--- src/rtl/mmio_copy_master.sv ---
// Bus initiator that copies word_cnt 32-bit words from a source range to a destination range,
// one READ/WRITE cycle pair per word, then pulses done.
module mmio_copy_master #(
    parameter int unsigned CNT_W = 8
) (
    input  logic             clk,
    input  logic             rst,
    input  logic             start,
    input  logic [31:0]      src_addr,
    input  logic [31:0]      dst_addr,
    input  logic [CNT_W-1:0] word_cnt,
    input  logic [31:0]      mem_rd,
    output logic             mem_we,
    output logic [31:0]      mem_addr,
    output logic [31:0]      mem_wd,
    output logic             busy,
    output logic             done,
    output logic [CNT_W-1:0] words_left
);

    typedef enum logic [1:0] {
        StIdle,
        StRead,
        StWrite,
        StDone
    } state_e;

    state_e           state_q, state_d;
    logic [31:0]      src_ptr_q, src_ptr_d;
    logic [31:0]      dst_ptr_q, dst_ptr_d;
    logic [31:0]      data_q, data_d;
    logic [CNT_W-1:0] cnt_q, cnt_d;

    // Byte-offset bits are ignored; pointers are always word-aligned.
    logic unused_addr_bits;
    assign unused_addr_bits = ^{src_addr[1:0], dst_addr[1:0]};

    always_comb begin
        state_d   = state_q;
        src_ptr_d = src_ptr_q;
        dst_ptr_d = dst_ptr_q;
        data_d    = data_q;
        cnt_d     = cnt_q;
        case (state_q)
            StIdle: begin
                if (start) begin
                    if (word_cnt != '0) begin
                        src_ptr_d = {src_addr[31:2], 2'b00};
                        dst_ptr_d = {dst_addr[31:2], 2'b00};
                        cnt_d     = word_cnt;
                        state_d   = StRead;
                    end else begin
                        state_d = StDone;
                    end
                end
            end
            StRead: begin
                data_d  = mem_rd;
                state_d = StWrite;
            end
            StWrite: begin
                src_ptr_d = src_ptr_q + 32'd4;
                dst_ptr_d = dst_ptr_q + 32'd4;
                cnt_d     = cnt_q - CNT_W'(1);
                state_d   = (cnt_q == CNT_W'(1)) ? StDone : StRead;
            end
            StDone: begin
                state_d = StIdle;
            end
            default: begin
                state_d = StIdle;
            end
        endcase
    end

    // Outputs decode from state and registers only; mem_rd never reaches an output directly.
    always_comb begin
        mem_we   = 1'b0;
        mem_addr = 32'h0;
        busy     = 1'b0;
        done     = 1'b0;
        case (state_q)
            StRead: begin
                mem_addr = src_ptr_q;
                busy     = 1'b1;
            end
            StWrite: begin
                mem_addr = dst_ptr_q;
                mem_we   = 1'b1;
                busy     = 1'b1;
            end
            StDone: begin
                done = 1'b1;
            end
            default: begin
                mem_we = 1'b0;
            end
        endcase
    end

    assign mem_wd     = data_q;
    assign words_left = cnt_q;

    always_ff @(posedge clk) begin
        if (rst) begin
            state_q   <= StIdle;
            src_ptr_q <= 32'h0;
            dst_ptr_q <= 32'h0;
            data_q    <= 32'h0;
            cnt_q     <= '0;
        end else begin
            state_q   <= state_d;
            src_ptr_q <= src_ptr_d;
            dst_ptr_q <= dst_ptr_d;
            data_q    <= data_d;
            cnt_q     <= cnt_d;
        end
    end

endmodule

--- config.mk ---
export PLATFORM = ihp-sg13g2
export DESIGN_NAME = mmio_copy_master
export DESIGN_NICKNAME = d
export VERILOG_FILES = /design/src/rtl/mmio_copy_master.sv
export SDC_FILE = /design/constraint.sdc
export NUM_CORES = 1
export LEC_CHECK = 0
export ABC_CLOCK_PERIOD_IN_PS = 2350
export BUFFER_PORTS_ARGS = -buffer_cell sg13g2_buf_4
export CORE_MARGIN = 22
export CORE_UTILIZATION = 45
export DETAILED_ROUTE_END_ITERATION = 8
export PLACE_DENSITY = 0.8
export SKIP_LAST_GASP = 1
export SYNTH_ARGS = -nofsm -noshare
export SYNTH_HDL_FRONTEND = slang
export SYNTH_SLANG_ARGS = --single-unit
--- constraint.sdc ---
create_clock -name clk -period 2.35 [get_ports clk]
set_clock_uncertainty 0.1 [all_clocks]
set_input_delay 0.1175 -clock clk [delete_from_list [all_inputs] [get_ports clk]]
set_output_delay 0.1175 -clock clk [all_outputs]
set_load 0.05 [all_outputs]
# Word-level counts from Yosys, hierarchy flattened
# Index checks and enable logic that the tools add are counted.
[op_classes] add_sub_neg=3 n_eq_ne=6 n_mux=17 n_reduce_logical=5
[ops] operator="32-bit one-hot mux with 2 select lines" count=3
[ops] operator="32-bit two-way mux" count=4
[ops] operator="32-bit by 3-bit adder with 32-bit output (second input constant)" count=2
[ops] operator="8-bit two-way mux" count=2
[ops] operator="8-bit one-hot mux with 2 select lines" count=1
[ops] operator="8-bit by 1-bit == test with 1-bit output (second input constant)" count=1
[ops] operator="2-bit one-hot mux with 4 select lines" count=1
[ops] operator="8-bit nonzero test" count=1
[ops] operator="8-bit by 1-bit subtractor with 8-bit output (second input constant)" count=1
[ops] operator="2-bit two-way mux" count=3
[ops] operator="2-bit == test (second input constant)" count=2
[ops] operator="2-bit != test (second input constant)" count=2
[ops] operator="1-bit two-way mux" count=3
[ops] operator="3-bit AND reduction" count=1
[ops] operator="2-bit by 1-bit == test with 1-bit output (second input constant)" count=1
[ops] operator="2-bit zero test" count=1
[ops] operator="2-bit nonzero test" count=1
[ops] operator="2-bit OR reduction" count=1
[word_totals] register_bits=106 output_inout_bits=75

# Depth between registers and ports, before layout
# Gate-level depths: netlist (run 1).
[logic_depth] word_depth=4 depth_mapped=9

# Worst setup path before layout (run 1)
# Ideal clock, no wire load.
[synth_timing] path_type="register to output" from="reg state_q[1]" to="out mem_addr[26]" t_arrival_ps=1222 t_required_ps=2132 slack_ps=910 path_stages_with_launch=10 path_cell_list="dfrbpq_1 > buf_2 > nand2b_1 > buf_2 > inv_1 > buf_2 > buf_2 > buf_2 > a22oi_1 > inv_1"
[synth_via] elab_chain_len=2 elab_cells_between_ends=3 cone_classes="2 x eq/ne; 1 x mux"
[synth_rtl] item="from (decl)" line="28" rtl="state_e state_q, state_d;"
[synth_rtl] item="from (signal assigned)" line="106" rtl="state_q <= StIdle;"
[synth_rtl] item="from (signal assigned)" line="112" rtl="state_q <= state_d;"
[synth_rtl] item="2-bit == test / 2-bit by 1-bit == test with 1-bit output (equally long branches)" line="82" rtl="case (state_q)"
[synth_rtl] item="32-bit one-hot mux with 2 select lines *" line="82"
[synth_rtl] item="to (decl)" line="14" rtl="output logic [31:0] mem_addr,"
# Mark *: on every way between the ends. The rest lies on a longest branch, timed or not.

# Final worst setup path (run 1)
[layout_timing] from="reg state_q[1]" to="reg src_ptr_q[27]"
[layout_via] elab_chain_len=3 elab_cells_between_ends=7 cone_classes="3 x eq/ne; 1 x mux; 3 x reduce/logical"
[layout_rtl] item="2-bit == test / 2-bit zero test (equally long branches)" line="44" rtl="case (state_q)"
[layout_rtl] item="2-bit nonzero test (no line) / 2-bit != test (equally long branches)"
[layout_rtl] item="3-bit AND reduction (no line)"
[layout_rtl] item="to (signal assigned)" line="113" rtl="src_ptr_q <= src_ptr_d;"
[layout_rtl] item="to (decl)" line="29" rtl="logic [31:0] src_ptr_q, src_ptr_d;"
# Parallel ways exist; a longest one is shown, timed or not.
# A chain may end at the register's enable or synchronous reset.

==> reports/metrics.cfg, run 1 <==
[routing]
drc = 0
drtIter0Drc = 530
wirelength_um = 32100
drtPass1Iterations = 5
routedWlPerCell_um = 25.6
vias_per_cell = 5.83
vias = 7314
ant_nets = 0

[sta]
fmax_mhz = 502
finalCriticalPeriod_ps = 1990
holdWs_ps = 11.4
rsz0062_at_grt = no
setup_tns_ps = 0
slew_headroom_pct = 84.4
worstMarginPinSlew_ps = 390
hold_viol = 0
final_max_slew_viol_count = 0
drv_fanout = 1
setup_viol = 0
fin_crit_sh_pct = 84.7

[global_routing]
grt_use_metal2_pct = 26.6
grt_use_metal4_pct = 0.430
grt_busiest_layer = Metal2
grtUsagemetal3_pct = 14.4
grt_pass1_vias = 7255
grt_max_degree = 17
grt.overflow.total = 0
antenna_found_initial = 0
grt_pass1_wl_um = 49000
grt_use_total_pct = 10.0

[critical_path]
crit_path_start_kind = flip-flop
startpoint = state_q[1]
endpoint = src_ptr_q[27]
crit_cells = 8
critPathSlowestCell = dlygate4sd3_1
path_common_cell = buf_1
crit_type = reg -> reg
r2r_slack_ps = 360
worst-path-buf-inv = 3
rr_endpoint = src_ptr_q[27]
reg2regPathDepth = 8
max_stage_delay_ps = 360
rr_startpoint = state_q[1]
crit_chain = nand2b_1, buf_1, buf_1, nor4_1, nand3_1, nand3b_1, and4_1, dlygate4sd3_1
worst_ep_required_time_ps = 2430
critPathMaxFanout = 7
crit_arrival_ps = 2070
crit_path_end_kind = flip-flop
critPathTopFamily = simple AND/OR/NAND/NOR gates

[layout]
fin_nets = 1353
mostFrequentLayoutCells = buf_4 (175), a21oi_1 (106), dfrbpq_1 (102), tiehi (102), nand2_1 (97)
final_cells = 1254
area_delta_synth_final_pct = 47.5
diodes = 0
drive_gt1_share_pct = 15.8
layout_commonest_cell = buf_4

[clocking]
cts_tree = built
htree_num_levels = 4
clkSinkCount = 102
insertion_delay_ps = 300
cts-root-buf = buf_8
clkSlewWorstSetupHoldPaths_ps = 30
cts_buffer_depth = 2
post_cts_resized = 0
cts-buffers-inserted = 17

[synth]
synth_area_sq_um = 11700
synthDistinctLibCells = 33
ys_warn_count = 1
synth_cells = 844
ys_seq_elements = 102
synth.avg_cell_area_sq_um = 13.9
synth_flop_cell = dfrbpq_1
yosysSeqAreaShare_pct = 42.6

[die]
tap_cells = 0
die-area_sq_um = 42300
die-height_um = 206
start_util_pct = 45.9
std_cell_rows = 42
core_area_sq_um = 25600
die_x_um = 206
io_pins = 182

[flow_run]
drv_cap = 0

[run_status]
violations = fanout limit
status = complete, but fails checks

[power_and_ir_drop]
finalPower_mw = 4.88
power_density_nw_per_um2 = 282
ir_drop_uv = 6920
leakagePower_nw = 648

[place]
gp_congestion = 0.553
dp.cells = 1139
dp_hpwl_um = 24600
numPortBuffers = 175

[min_path]
worstHoldPathCells = 5
min_path_type = in -> reg

registers in the layout (all words and copies together), names as in the netlist:
name	count
dst_ptr_q	30
words_left	8
mem_wd	32
src_ptr_q	30
state_q	2
metal layers:
layer | vias up | routed length [um]
Metal1 | 3751 | -
Metal2 | 3299 | 17500
Metal3 | 259 | 13000
Metal4 | 5 | 1630
Metal5 | - | 15
synthesized netlist by cell type (all sizes together), types with 12 or more instances:
| cell | n | area (sq um) |
|---|---|---|
| a21oi | 106 | 962 |
| nand2 | 97 | 704 |
| nor4 | 15 | 185 |
| mux2 | 12 | 218 |
| nor3 | 15 | 143 |
| nand3 | 36 | 327 |
| nor2 | 51 | 374 |
| o21ai | 71 | 644 |
| inv | 58 | 316 |
| a221oi | 15 | 218 |
| buf | 80 | 659 |
| and2 | 34 | 308 |
| or2 | 15 | 136 |
| dfrbpq | 102 | 5000 |
| a22oi | 54 | 586 |
| nand4 | 30 | 327 |
stage by stage:
stage	instance area [sq um]	utilization, %	setup WS (ps)
final	17300	67.7	358
after global routing	17300	67.7	170
after CTS	17300	67.7	348
after detailed placement	15100	58.9	524
after global placement	15100	58.9	538
after floorplan	12500	-	910
report_power, final:
group | internal [mW] | switching, mW | total [mW]
clock | 1.03 | 0.526 | 1.56
sequential | 2.50 | 0.0869 | 2.58
combinational | 0.341 | 0.395 | 0.736
total | 3.87 | 1.01 | 4.88
worst min-delay path by stage:
stage,slack (ps),endpoint,startpoint
after global placement,190,mem_wd[21],mem_rd[21]
after floorplan,120,mem_wd[0],mem_rd[0]
after detailed placement,190,mem_wd[19],mem_rd[19]
final,10,src_ptr_q[9],src_addr[9]
after CTS,0.4,src_ptr_q[7],src_addr[7]
after global routing,6,src_ptr_q[19],src_addr[19]
kinds of logic after synthesis:
| logic type | share of synthesized area (%) |
|---|---|
| DFF | 42.6 |
| muxes | 1.85 |
| buffers and inverters | 8.30 |
| other | 0.124 |
| AOI/OAI and AO/OA | 21.5 |
| and+or+nand+nor | 24.9 |
| xor gates and xnor gates | 0.742 |
timing repair:
| item | in CTS | in global routing |
|---|---|---|
| hold buffers | 88 | 0 |
| setup buffers | 0 | 0 |
| hold endpoints to repair | 82 | 0 |
cell type report:
class                      count  area, sq um
fill                        1275         8280
multi-input combinational    602         5760
clock inverter                10         54.4
tie                          104          755
sequential                   102         5000
clock buffer                  17          749
timing repair buffer         361         4690
inverter                      58          316
worst reg2reg max path: cells and delay by family (launching register included):
| family | cells | stage delay, ps |
|---|---|---|
| buf+inv | 3 | 700 |
| flops | 1 | 260 |
| simple gates | 5 | 830 |
Note: power is estimated with default switching activity, not from simulation.
==> inputs of run 2 (changes only) <==
ABC_CLOCK_PERIOD_IN_PS = 1900   (was 2350)
clock period = 1.9 ns   (was 2.35 ns; I/O delays follow)
==> run 2 against run 1 <==
Effect of this change: the run still ends with fanout limit unresolved; non-clock buffer count increased by 16; worst setup slack lost 230 ps; hold slack better by 14 ps; first-iteration DRC count grew 18%; count of clock-buffer cells in the layout is the same; sequential cell count stayed put; power up 25%; sequential share of layout area shrank 0.46 points; routed wire length increased by 5.0%; critical path depth up 1; register-to-register slack worse by 200 ps; cell count up 1.3%; largest power group unchanged.
==> reports/metrics.cfg, run 2 (synthesis gave the netlist of run 1 again) <==
[die]
start_util_pct = 45.9  ; unchanged
std_cell_rows = 42  ; unchanged
die_x_um = 206  ; unchanged
tap_cells = 0  ; unchanged
core_area_sq_um = 25600  ; unchanged
die-area_sq_um = 42300  ; unchanged
die-height_um = 206  ; unchanged
io_pins = 182  ; unchanged

[power_and_ir_drop]
combPwrFrac_pct = 15.5  ; +0.4 points
switching_share_pct = 21.1  ; +0.45 points
power_switching_mw = 1.29  ; +28%
power_density_nw_per_um2 = 346  ; +23%
leakagePower_nw = 646  ; -0.30%
power.internal_mw = 4.81  ; +24%
pwr-share-clk_pct = 32.0  ; about the same
pwr-share-seq_pct = 52.5  ; -0.5 points
ir_drop_uv = 6680  ; -3.4%

[run_status]
violations = fanout limit
status = complete, but fails checks

[layout]
diodes = 0  ; unchanged
seq_area_sq_um = 5000  ; unchanged
fin_nets = 1369  ; +1.2%
drive_gt1_share_pct = 16.1  ; +0.27 points
layout_commonest_cell = buf_4
area_delta_synth_final_pct = 49.9
fill_cells = 1221  ; -4.2%
largest_reg_flops = 32  ; unchanged
mostFrequentLayoutCells = buf_4 (175), a21oi_1 (106), dlygate4sd3_1 (103)
multi_input_area_sq_um = 5770  ; +0.16%

[sta]
rsz0062_at_grt = no
fin_crit_sh_pct = 93.2
setup_viol = 0  ; unchanged
slew_headroom_pct = 84.0  ; -0.48 points
fmax_mhz = 565
worstMarginPinSlew_ps = 402  ; +12.0 ps
final_max_slew_viol_count = 0  ; unchanged
finalCriticalPeriod_ps = 1770
hold_viol = 0  ; unchanged
drv_fanout = 1  ; unchanged
worst_slack_ps = 130  ; -228 ps
setup_tns_ps = 0  ; unchanged

[critical_path]
crit_path_start_kind = input pin
worst-path-buf-inv = 4  ; +1
crit_chain = dlygate4sd3_1, buf_4, nor4_1, a21o_1, nand2_1, buf_1, buf_1, nand2_1, a221oi_1
critPathMaxFanout = 6  ; -1
max_stage_delay_ps = 370  ; about the same
crit_type = in -> reg
worst_ep_required_time_ps = 1960  ; -470 ps
critPathSlowestCell = dlygate4sd3_1
critPathTopFamily = buffers and inverters
crit_path_end_kind = flip-flop
crit_arrival_ps = 1830  ; -240 ps

[clocking]
cts-root-buf = buf_8
insertion_delay_ps = 310  ; about the same
cts_setup_buffers = 0  ; unchanged
cts-buffers-inserted = 17  ; unchanged
clkSinkCount = 102  ; unchanged
cts_tree = built
cts_buffer_depth = 2  ; unchanged
clkSlewWorstSetupHoldPaths_ps = 30  ; about the same
htree_num_levels = 4  ; unchanged

[routing]
vias_per_cell = 5.92  ; +1.5%
ant_nets = 0  ; unchanged
drc = 0  ; unchanged
wirelength_um = 33700  ; +5.0%
drtIter0Drc = 627  ; +18%
drtPass1Iterations = 5  ; unchanged
routedWlPerCell_um = 26.5  ; +3.7%
vias = 7520  ; +2.8%

[global_routing]
antenna_found_initial = 0  ; unchanged
grt_pass1_wl_um = 51900  ; +5.8%
grt_use_total_pct = 10.6  ; +0.64 points
grt_pass1_vias = 7480  ; +3.1%
grt_max_degree = 17  ; unchanged
grt.overflow.total = 0  ; unchanged

[place]
dpl_worst_slack_ps = 211  ; -313 ps
numPortBuffers = 175  ; unchanged
gp_congestion = 0.557  ; +0.67%
dp_hpwl_um = 24700  ; +0.60%

[min_path]
min_path_type = in -> reg

[flow_run]
drv_cap = 0  ; unchanged

run 2: per-layer routing:
metal   GRT usage, %  up-vias  routed length (um)
Metal4         0.346        4                1600
Metal1             -     3786                   -
Metal2          29.2     3443               18800
Metal5             0        -                  34
Metal3          14.7      287               13200
run 2: timing repair:
| item | CTS | global route |
|---|---|---|
| endpoints found under the setup margin | 0 | 27 |
| hold buffers | 101 | 2 |
| hold endpoints to repair | 97 | 2 |
| gates resized for setup | 0 | 3 |
run 2: power groups by stage:
stage,combinational [mW],clock [mW],sequential (mW)
detailed placement,0.785,0,3.22
finish,0.944,1.95,3.20
global route,1.02,2.06,3.21
CTS,0.921,1.97,3.19
global placement,0.774,0,3.22
floorplan,0.410,0,3.25
run 2: worst reg2reg max path: cells and delay by family, from the launching register on:
| family | cells | stage delay [ps] |
|---|---|---|
| buf+inv | 4 | 890 |
| flops | 1 | 250 |
| simple gates | 2 | 320 |
| compound gates | 1 | 80 |
run 2: path summary, 6_finish.rpt:
path                                  start  cells past startpoint  slack [ps]             to
worst max-delay path            word_cnt[5]                      9         130   src_ptr_q[2]
worst min register to register    mem_wd[4]                      2         200      mem_wd[4]
worst max register to register   state_q[1]                      7         160     mem_wd[28]
worst min-delay path                    rst                      3          30  src_ptr_q[14]
run 2: per-stage QoR:
| stage | util (%) | hold WS, ps | std cells | power, mW | cell area [sq um] |
|---|---|---|---|---|---|
| floorplan | - | 101 | 946 | 3.66 | 12500 |
| global placement | 59.0 | 166 | 1140 | 3.99 | 15100 |
| detailed placement | 59.0 | 170 | 1140 | 4.01 | 15100 |
| CTS | 68.6 | 4.91 | 1268 | 6.08 | 17600 |
| global route | 68.8 | 13.5 | 1270 | 6.29 | 17600 |
| finish | 68.8 | 25.6 | 1270 | 6.09 | 17600 |
run 2: cell type report:
type	count	area share (%)
Clock buffer	17	4.26
Multi-Input combinational cell	602	32.8
Sequential cell	102	28.4
Tie cell	104	4.29
Clock inverter	10	0.309
Timing Repair Buffer	377	28.2
Inverter	58	1.80
==> inputs of run 3 (changes only) <==
RECOVER_POWER = 25   (was not set)
==> run 3 against run 2 <==
Effect of this change: the run still ends with fanout limit unresolved; critical endpoint unchanged; fmax decreased by 0.36%; hold slack worse by 2.2 ps; highest routed layer unchanged; via count is 0.11% higher; clock power hardly changed; worst setup slack worse by 6.4 ps.
==> reports/metrics.cfg, run 3 (synthesis gave the netlist of run 1 again) <==
[routing]
wl_metal3_um = 13300  ; +0.45%
drc = 0  ; unchanged
wl_metal4_um = 1850  ; +16%
vias = 7528  ; +0.11%
drtIter0Drc = 638  ; +1.8%
ant_nets = 0  ; unchanged
vias_per_cell = 5.93  ; +0.11%
drtPass1Iterations = 5  ; unchanged
wirelength_um = 33700  ; about the same
routedWlPerCell_um = 26.5  ; about the same
wl_metal2_um = 18500  ; -1.5%

[sta]
setup_tns_ps = 0  ; unchanged
worstMarginPinSlew_ps = 401  ; -0.554 ps
holdWs_ps = 23.4  ; -2.24 ps
fmax_mhz = 563  ; -0.36%
drv_fanout = 1  ; unchanged
rsz0062_at_grt = no
setup_viol = 0  ; unchanged
final_max_slew_viol_count = 0  ; unchanged
slew_headroom_pct = 84.0  ; about the same
finalCriticalPeriod_ps = 1780  ; +6.44 ps
hold_viol = 0  ; unchanged
fin_crit_sh_pct = 93.5  ; +0.34 points

[critical_path]
crit_path_end_kind = flip-flop
worst_ep_required_time_ps = 1960  ; about the same
critPathSlowestCell = dlygate4sd3_1
worst-path-buf-inv = 4  ; unchanged
critPathMaxFanout = 6  ; unchanged
crit_chain = dlygate4sd3_1, buf_4, nor4_1, a21o_1, nand2_1, buf_1, buf_1, nand2_1, a221oi_1
crit_type = in -> reg
critPathTopFamily = buffers and inverters
max_stage_delay_ps = 370  ; about the same
crit_arrival_ps = 1840  ; about the same
crit_path_start_kind = input pin

[clocking]
clkSinkCount = 102  ; unchanged
cts-root-buf = buf_8
cts_buffer_depth = 2  ; unchanged
cts_tree = built
cts-buffers-inserted = 17  ; unchanged
cts_setup_buffers = 0  ; unchanged
insertion_delay_ps = 310  ; about the same
htree_num_levels = 4  ; unchanged
clkSlewWorstSetupHoldPaths_ps = 30  ; about the same

[layout]
largest_reg_flops = 32  ; unchanged
diodes = 0  ; unchanged
final_cells = 1270  ; unchanged
layout_commonest_cell = buf_4
mostFrequentLayoutCells = buf_4 (135), buf_1 (134), a21oi_1 (106)
drive_gt1_share_pct = 12.9  ; -3.1 points
fin_nets = 1369  ; unchanged
area_delta_synth_final_pct = 47.4

[die]
start_util_pct = 45.9  ; unchanged
tap_cells = 0  ; unchanged
die-area_sq_um = 42300  ; unchanged
core_area_sq_um = 25600  ; unchanged
std_cell_rows = 42  ; unchanged
io_pins = 182  ; unchanged
die-height_um = 206  ; unchanged
die_x_um = 206  ; unchanged

[power_and_ir_drop]
power_density_nw_per_um2 = 350  ; +1.1%
power_switching_mw = 1.28  ; -0.30%
power.internal_mw = 4.78  ; -0.61%
pwr-share-seq_pct = 52.7  ; +0.2 points
pwr-share-clk_pct = 32.2  ; +0.2 points
leakagePower_nw = 653  ; +1.1%
combPwrFrac_pct = 15.1  ; -0.4 points
ir_drop_uv = 6690  ; +0.20%
switching_share_pct = 21.2  ; +0.052 points

[min_path]
min_path_type = in -> reg

[global_routing]
antenna_found_initial = 0  ; unchanged
grt.overflow.total = 0  ; unchanged
grt_use_total_pct = 10.6  ; unchanged
grt_max_degree = 17  ; unchanged
grt_pass1_wl_um = 51900  ; unchanged
grt_pass1_vias = 7480  ; unchanged

[place]
gp_congestion = 0.557  ; unchanged
dp_hpwl_um = 24700  ; unchanged
dp.cells = 1140  ; unchanged
numPortBuffers = 175  ; unchanged

[run_status]
violations = fanout limit
status = complete, but fails checks

[flow_run]
drv_cap = 0  ; unchanged

[run 3: repair_timing]
item	in CTS	in global routing
endpoints found under the hold margin	97	2
setup endpoints to repair	0	27
gates resized for setup	0	3
hold buffers	101	2
[run 3: final timing paths]
kind,startpoint,endpoint,slack [ps],cells after the start
worst max-delay path,word_cnt[6],src_ptr_q[2],120,9
worst min-delay path,src_addr[10],src_ptr_q[10],20,5
worst max register to register,state_q[1],mem_wd[28],180,7
worst min register to register,mem_wd[1],mem_wd[1],200,2
[run 3: stage by stage]
stage	util [%]	area [sq um]	power, mW	worst slack (ps)
6_report	67.6	17300	6.06	124
3_3_place_gp	59.0	15100	3.99	233
4_1_cts	68.6	17600	6.08	20.6
2_1_floorplan	-	12500	3.66	483
3_5_place_dp	59.0	15100	4.01	211
5_1_grt	67.6	17300	6.26	25.6
[run 3: layout make-up]
cell class / instances / area [sq um]
tie cells: 104 / 755
repair buffers: 377 / 4670
inverters: 58 / 318
fillers: 1251 / 8290
multi-input cells: 602 / 5770
clock inverters: 10 / 54.4
clock buffers: 17 / 749
flip-flops and latches: 102 / 5000
[run 3: routing by layer]
metal	track usage (%)	vias to the layer above	share of wire [%]
Metal5	0	-	0.056
Metal1	-	3782	-
Metal4	0.346	2	5.5
Metal3	14.7	320	39
Metal2	29.2	3424	55
[run 3: tightest hold or removal path, cell delays in order]
cell	delay, ps
buf_4	60
inv_1	40
a21oi_1	60
o21ai_1	100
nor2_1	40
[run 3: power by group through the flow]
stage / logic, mW / clock network (mW) / registers (mW)
3_5_place_dp: 0.785 / 0 / 3.22
5_1_grt: 0.989 / 2.06 / 3.21
2_1_floorplan: 0.410 / 0 / 3.25
6_report: 0.913 / 1.95 / 3.20
4_1_cts: 0.921 / 1.97 / 3.19
3_3_place_gp: 0.774 / 0 / 3.22
